[src/rtl/instr_fetch_seq.sv]
// instr_fetch_seq
// Multicycle instruction fetch sequencer. It fetches one 32-bit instruction
// as two 16-bit halfwords, upper half first, using a req/ack handshake on the
// memory bus. The instruction register is told which half to capture via
// IRWr1 (upper) and IRWr0 (lower). This block owns the PC.
//
// Ports
//   Fclk, reset       clock; synchronous active-high reset
//   fetch_start       request next instruction (honoured in IDLE only)
//   pc_load,
//   pc_next_in        redirect; honoured in IDLE and DONE, bit 0 forced to 0
//   mem_ack           memory data valid for current mem_addr
//   mem_req, mem_addr read request and halfword byte address
//   IRWr1, IRWr0      one-cycle IR half write enables (Mealy on mem_ack)
//   MemWrite          tied 0; this block only reads
//   pc                address of the instruction held or being fetched
//   instr_valid       one-cycle pulse after both halves are written
//   busy              high outside IDLE
//   fetch_fault       ack timeout seen; held until reset
module instr_fetch_seq #(
   parameter int                ADDR_W   = 16,
   parameter logic [ADDR_W-1:0] RESET_PC = '0,
   parameter int                TIMEOUT  = 15
) (
   input  logic              Fclk,
   input  logic              reset,
   input  logic              fetch_start,
   input  logic              pc_load,
   input  logic [ADDR_W-1:0] pc_next_in,
   input  logic              mem_ack,
   output logic              mem_req,
   output logic [ADDR_W-1:0] mem_addr,
   output logic              IRWr1,
   output logic              IRWr0,
   output logic              MemWrite,
   output logic [ADDR_W-1:0] pc,
   output logic              instr_valid,
   output logic              busy,
   output logic              fetch_fault
);

   localparam int CNT_W = $clog2(TIMEOUT + 1);

   typedef enum logic [2:0] {IDLE, REQ_HI, REQ_LO, DONE, FAULT} state_t;

   state_t            state, state_nxt;
   logic [ADDR_W-1:0] pc_q, pc_nxt;
   logic [CNT_W-1:0]  wait_cnt, wait_nxt;
   logic [ADDR_W-1:0] redirect;
   logic              pc_bit0_unused;

   // Instructions are halfword aligned; the low bit of a redirect is dropped.
   assign redirect       = {pc_next_in[ADDR_W-1:1], 1'b0};
   assign pc_bit0_unused = pc_next_in[0];

   always_ff @(posedge Fclk) begin
      if (reset) begin
         state    <= IDLE;
         pc_q     <= RESET_PC;
         wait_cnt <= '0;
      end else begin
         state    <= state_nxt;
         pc_q     <= pc_nxt;
         wait_cnt <= wait_nxt;
      end
   end

   always_comb begin
      state_nxt   = state;
      pc_nxt      = pc_q;
      wait_nxt    = '0;   // zero unless we stay waiting, so every state entry starts at 0
      mem_req     = 1'b0;
      mem_addr    = pc_q;
      IRWr1       = 1'b0;
      IRWr0       = 1'b0;
      instr_valid = 1'b0;
      case (state)
         IDLE: begin
            // A redirect and a start in the same cycle: the fetch uses the new PC,
            // which is registered before REQ_HI drives mem_addr.
            if (pc_load)     pc_nxt    = redirect;
            if (fetch_start) state_nxt = REQ_HI;
         end
         REQ_HI: begin
            mem_req = 1'b1;
            if (mem_ack) begin
               IRWr1     = ~reset;   // reset wins over an ack in the same cycle
               state_nxt = REQ_LO;
            end else if (wait_cnt == CNT_W'(TIMEOUT - 1)) begin
               state_nxt = FAULT;
            end else begin
               wait_nxt = wait_cnt + 1'b1;
            end
         end
         REQ_LO: begin
            mem_req  = 1'b1;
            mem_addr = pc_q + ADDR_W'(2);
            if (mem_ack) begin
               IRWr0     = ~reset;
               state_nxt = DONE;
            end else if (wait_cnt == CNT_W'(TIMEOUT - 1)) begin
               state_nxt = FAULT;
            end else begin
               wait_nxt = wait_cnt + 1'b1;
            end
         end
         DONE: begin
            instr_valid = ~reset;
            pc_nxt      = pc_load ? redirect : pc_q + ADDR_W'(4);
            state_nxt   = IDLE;
         end
         FAULT: ;   // parked until reset
         default: state_nxt = IDLE;
      endcase
   end

   assign pc          = pc_q;
   assign busy        = (state != IDLE);
   assign fetch_fault = (state == FAULT);
   assign MemWrite    = 1'b0;

endmodule

[config.mk]
export PLATFORM = asap7
export DESIGN_NAME = instr_fetch_seq
export DESIGN_NICKNAME = d
export VERILOG_FILES = /design/src/rtl/instr_fetch_seq.sv
export SDC_FILE = /design/constraint.sdc
export NUM_CORES = 1
export LEC_CHECK = 0
export BUFFER_PORTS_ARGS = -buffer_cell BUFx2_ASAP7_75t_R
export CORE_ASPECT_RATIO = 0.6
export CORE_MARGIN = 1
export CORE_UTILIZATION = 36
export CORNER = TC
export CTS_BUF_LIST = BUFx4_ASAP7_75t_R
export DETAILED_ROUTE_END_ITERATION = 10
export PLACE_DENSITY = 0.71
export SLEW_MARGIN = 0
export SYNTH_ARGS = -nofsm -noshare
export SYNTH_HDL_FRONTEND = slang
export SYNTH_SLANG_ARGS = --single-unit
[constraint.sdc]
# times in ps, capacitances in fF
create_clock -name Fclk -period 250 [get_ports Fclk]
set_input_delay 12.5 -clock Fclk [delete_from_list [all_inputs] [get_ports Fclk]]
set_output_delay 12.5 -clock Fclk [all_outputs]
set_load 2 [all_outputs]
==> flow_metrics.tcl, run 1 <==
set metrics [dict create \
    period_share_pct 124.2 \
    synth_comb_area_leader "compound AO/OA/AOI/OAI gates" \
    cts_root_buffer "BUFx4" \
    grt_pass1_vias 2132 \
    post_drt_wl_per_cell_um 1.876 \
    leakagePower_nw 37.59 \
    finalSetupViolCount 18 \
    areaGrowthSynthToFinish_pct 45.80 \
    die_x_um 12.65 \
    worstReg2RegStart "pc[3]" \
    placeableCoreArea_um2 65.73 \
    violations "setup timing" \
    rsz0062_at_grt "yes" \
    start_kind "register" \
    final_cell_mix "BUFx2 (46), BUFx3 (46), INVx1 (25)" \
    die_h_um 8.387 \
    ys_seq_elements 22 \
    fin_ws_ps -60.50 \
    io_pins 60 \
    fp-row-count 23 \
    min_period_ps 310.5 \
    vias 2288 \
    slew_viol_final 0 \
    endpoint_kind "primary output" \
    synth.distinct_cells 32 \
    netlist_instances 204 \
    relSlewSlack_pct 80.39 \
    finalHoldViolCount 0 \
    place_congestion 0.5351 \
    hold_path_end "pc[7]" \
    synthArstFlopShare_pct 0 \
    start_util_pct 37.24 \
    startpoint "pc[3]" \
    drive_above_1_share_pct 55.30 \
    cts_buffer_depth 2 \
    nNetsFinal 325 \
    drt_iter0_markers 69 \
    dp_hpwl_um 494.7 \
    status "finished with violations" \
    port_buffers 55 \
    drt_first_pass_iters 3 \
    dominantRegCellSynth "DFFHQNx1" \
    h-tree-depth 1 \
    hp-class "input port to register" \
    wl_um 653 \
    fmax_mhz 3221 \
    grt_max_degree 13 \
    worst-path-max-fanout 5 \
    drc 0 \
    routedLengthm2_um 273 \
    avgSynthCellArea_um2 0.1200 \
    antenna_left 0 \
    clock_latency_ps 53 \
    rrSetupSlack_ps -9 \
    synth_warnings 1 \
    ir_worst_vdd_mv 4.151 \
    hold_depth 3 \
    synth-compound-area-share_pct 26.92 \
    yosys.area_share.simple_pct 26.68 \
    fin_skew_ps 2.952 \
    wl_m4_um 68 \
    clk_pin_slew_ps 23 \
    post-place-ws_ps -10.95 \
    drv_cap 0 \
    syn_area_um2 24.48 \
    cp.arrival_ps 298 \
    die-area_um2 106.1 \
    synth_fa_ha_area_share_pct 0 \
    diodes 0 \
    cts_tree "done" \
    grt_usage_pct 7.435 \
    overflow 0 \
    clock_sinks 22 \
    min_from "pc_load" \
    required_ps 238 \
    r2r-end "pc[10]" \
    cts_buffers 3 \
    worstRegToRegCells 5 \
    powerDensity_mw_per_mm2 8841 \
    wl_m3_um 284 \
    synth-seq-area-share_pct 26.21 \
    synth_xor_area_share_pct 9.827 \
    tightest_slew_ps 62.76 \
    path_class "register to primary output" \
    via_per_inst 6.575 \
    finalPower_mw 0.3156 \
    grt_pass1_wl_um 1021 \
    holdWs_ps 1.370 \
]
power breakdown:
part | switching (mW) | leakage (nW) | internal [mW]
Clock | 0.0315 | 0.358 | 0.0220
Combinational | 0.0622 | 32.3 | 0.0763
Sequential | 0.00771 | 4.93 | 0.116
Total | 0.101 | 37.6 | 0.214
cell type report:
cell class / instances / area [um^2]
Clock buffer: 3 / 0.3062
Fill cell: 343 / 30.03
Inverter: 25 / 1.094
Multi-Input combinational cell: 138 / 16.08
Sequential cell: 22 / 6.415
Tap cell: 46 / 1.341
Tie cell: 3 / 0.1312
Timing Repair Buffer: 111 / 10.32
state kept, by name, summed over array words and instances (netlist names):
register  count
wait_cnt      4
state         3
pc           15
Yosys cell counts, types with 3 or more instances:
cell / count / area [um^2]
XNOR2x2: 12 / 1.925
BUFx2: 16 / 1.166
AOI221x1: 6 / 1.225
AO21x1: 12 / 1.050
XOR2x2: 3 / 0.4811
OA21x2: 8 / 0.8165
OR3x1: 15 / 1.312
AND5x1: 3 / 0.3499
OAI22x1: 4 / 0.5832
NOR2x1: 11 / 0.9623
OR4x1: 6 / 0.6124
NAND2x1: 6 / 0.5249
AND2x2: 10 / 0.8748
DFFHQNx1: 22 / 6.415
OR2x2: 4 / 0.3499
INVx1: 25 / 1.094
OA211x2: 8 / 0.9331
AND3x1: 9 / 0.7873
OAI21x1: 8 / 0.9331
stage by stage:
stage / instances / setup TNS, ps / cell area (um^2) / utilization, %
after floorplan: 206 / -7.428 / 24.60 / -
after global routing: 348 / -798.2 / 35.69 / 54.30
after global placement: 318 / -9.941 / 31.17 / 47.43
final: 348 / -658.7 / 35.69 / 54.30
after detailed placement: 318 / -18.23 / 31.17 / 47.43
after CTS: 343 / -658.2 / 34.25 / 52.11
repair_timing:
item                                   4_1_cts  5_1_grt
resized for setup                           30       22
hold buffers                                 9        0
setup endpoints to repair                   18       32
endpoints found under the hold margin        9        0
setup buffers                               13        9
pin swaps                                   23       25
worst max path at each step:
stage	slack (ps)	endpoint	depth (start not counted)
2_1_floorplan	-3	pc[12]	5
5_1_grt	-69	mem_addr[15]	5
6_report	-60	mem_addr[13]	6
3_3_place_gp	-8	mem_addr[9]	6
4_1_cts	-60	mem_addr[15]	5
3_5_place_dp	-11	mem_addr[9]	6
metal layers:
layer / vias up / part of all wire, % / GRT usage [%]
M1: 904 / - / -
M2: 1193 / 42 / 18.69
M3: 160 / 43 / 13.07
M4: 31 / 10 / 2.174
M5: 0 / 4.1 / 2.385
M6: 0 / 0 / 0
M7: - / 0 / 0
worst max-delay path, stage by stage (launching register included):
cell,delay (ps)
DFFHQNx1,57
OR4x1,54
BUFx3,30
OR3x1,30
OR2x2,26
XNOR2x2,29
BUFx3,18
kinds of logic (layout without fill, tap and decap cells):
kind of cell	Yosys count	count (layout)
buffers and inverters	43	139
other	1	3
and+or+nand+nor	70	70
xor gates and xnor gates	15	15
DFF	22	22
AOI/OAI and AO/OA	53	53
Power figures use the tool's default switching activity.
==> run 2, diff against run 1 <==
- CORE_ASPECT_RATIO: 0.6 -> default
==> run 2 against run 1 <==
The flow finishes with violations (hold timing, setup timing). Critical path depth stayed put. Sequential share of layout area down 0.45 points. Sequential power about the same. Cell area increased by 2.6%. Worst hold slack worse by 1.7 ps. Clock-buffer cell count stayed put. Routed wire length down 7.8%. Die area shrank 1.0%. Clock power grew 9.0%. Critical endpoint unchanged. Largest power group unchanged.
==> flow_metrics.tcl, run 2 (synthesis results as in run 1) <==
set metrics [dict create \
    worstRegToRegCells 7 \
    period_share_pct 125.0 \
    cts_tree "done" \
    fp-row-count 30 \
    post_drt_wl_per_cell_um 1.623 \
    finalSetupViolCount 18 \
    grt_usage_pct 7.154 \
    rsz0062_at_grt "yes" \
    clock_latency_ps 54 \
    io_pins 60 \
    nNetsFinal 333 \
    fin_cells 371 \
    fin_ws_ps -62.62 \
    slew_viol_final 0 \
    die_x_um 10.25 \
    clk_pin_slew_ps 27 \
    worst-path-max-fanout 5 \
    holdWs_ps -0.2938 \
    fin_skew_ps 3.824 \
    clock_sinks 22 \
    dp_cells 334 \
    diodes 0 \
    h-tree-depth 1 \
    required_ps 238 \
    start_util_pct 36.82 \
    fill_cells 389 \
    seqCellArea_um2 6.415 \
    fin_util_pct 55.07 \
    layout_commonest_cell "BUFx2" \
    multiInputGateArea_um2 15.78 \
    drc 0 \
    status "finished with violations" \
    drive_above_1_share_pct 55.63 \
    drv_cap 0 \
    cts_buffer_depth 2 \
    grt_pass1_wl_um 963 \
    largest_register_ffs 15 \
    powerDensity_mw_per_mm2 8898 \
    cp.arrival_ps 300 \
    leakagePower_nw 38.46 \
    drt_iter0_markers 62 \
    antenna_left 0 \
    path_class "register to primary output" \
    vias 2283 \
    relSlewSlack_pct 81.34 \
    endpoint_kind "primary output" \
    drt_first_pass_iters 4 \
    areaGrowthSynthToFinish_pct 49.55 \
    overflow 0 \
    finalHoldViolCount 1 \
    tightest_slew_ps 59.70 \
    violations "hold timing, setup timing" \
    min_period_ps 312.6 \
    grt_pass1_vias 2192 \
    final_cell_mix "BUFx2 (49), BUFx3 (46), INVx1 (25)" \
    die-area_um2 105.0 \
    port_buffers 55 \
    die_h_um 10.25 \
    hold_depth 3 \
    grt_max_degree 14 \
    fmax_mhz 3199 \
    hp-class "input port to register" \
    ir_worst_vdd_mv 3.029 \
    dp_hpwl_um 456.4 \
    place_congestion 0.5424 \
    placeableCoreArea_um2 66.48 \
    cts_buffers 3 \
    start_kind "register" \
    cts_root_buffer "BUFx4" \
    wl_um 602 \
    via_per_inst 6.154 \
]
==> run 2: what timing repair did <==
action	CTS	global route
setup buffers	13	13
endpoints found under the hold margin	10	0
setup endpoints to repair	17	29
hold buffers	10	0
pin swaps	23	18
gates resized for setup	26	23
cloned	1	0
==> run 2: worst paths after layout <==
check	from	endpoint	slack [ps]
hold / removal	pc_load	pc[7]	-0.3
setup reg to reg	pc[5]	pc[9]	-9
hold reg to reg	wait_cnt[2]	wait_cnt[2]	70
setup / recovery	pc[5]	mem_addr[13]	-63
==> run 2: cell type report <==
class / count / area share (%)
Tap cell: 60 / 4.779
Multi-Input combinational cell: 138 / 43.09
Timing Repair Buffer: 119 / 30.23
Inverter: 25 / 2.987
Tie cell: 3 / 0.3584
Sequential cell: 22 / 17.52
Clock buffer: 3 / 0.8363
Clock inverter: 1 / 0.1991
==> run 2: critical path, cell delays in order (launching register included) <==
cell      delay (ps)
DFFHQNx1          58
OR4x1             55
BUFx3             29
OR3x1             31
OR2x2             27
XNOR2x2           30
BUFx6f            17
==> run 2: where the power goes <==
part / internal [mW] / switching [mW] / leakage [nW]
registers: 0.116 / 0.00655 / 4.93
clock network: 0.0236 / 0.0348 / 0.435
logic: 0.0818 / 0.0633 / 33.1
total: 0.221 / 0.105 / 38.5
==> run 2: routing by layer <==
layer,global-route usage (%),vias to the layer above,wire length [um],share of wire (%)
M1,-,921,-,-
M2,15.09,1196,217,36
M3,14.50,141,287,48
M4,3.405,25,77,13
M5,1.668,0,19,3.2
M6,0,0,0,0
M7,0,-,0,0
==> run 2: through the flow <==
stage | setup TNS, ps | total power [mW] | hold slack, ps | area, um^2 | setup slack, ps
finish | -666.9 | 0.3258 | -0.2938 | 36.61 | -62.62
detailed placement | -21.64 | 0.2449 | 45.87 | 31.76 | -10.95
global route | -789.3 | 0.3357 | 1.433 | 36.61 | -69.12
CTS | -654.9 | 0.3110 | 0.3096 | 34.77 | -62.59
global placement | -12.74 | 0.2443 | 43.64 | 31.76 | -8.034
floorplan | -7.428 | 0.2059 | 23.94 | 24.60 | -3.487
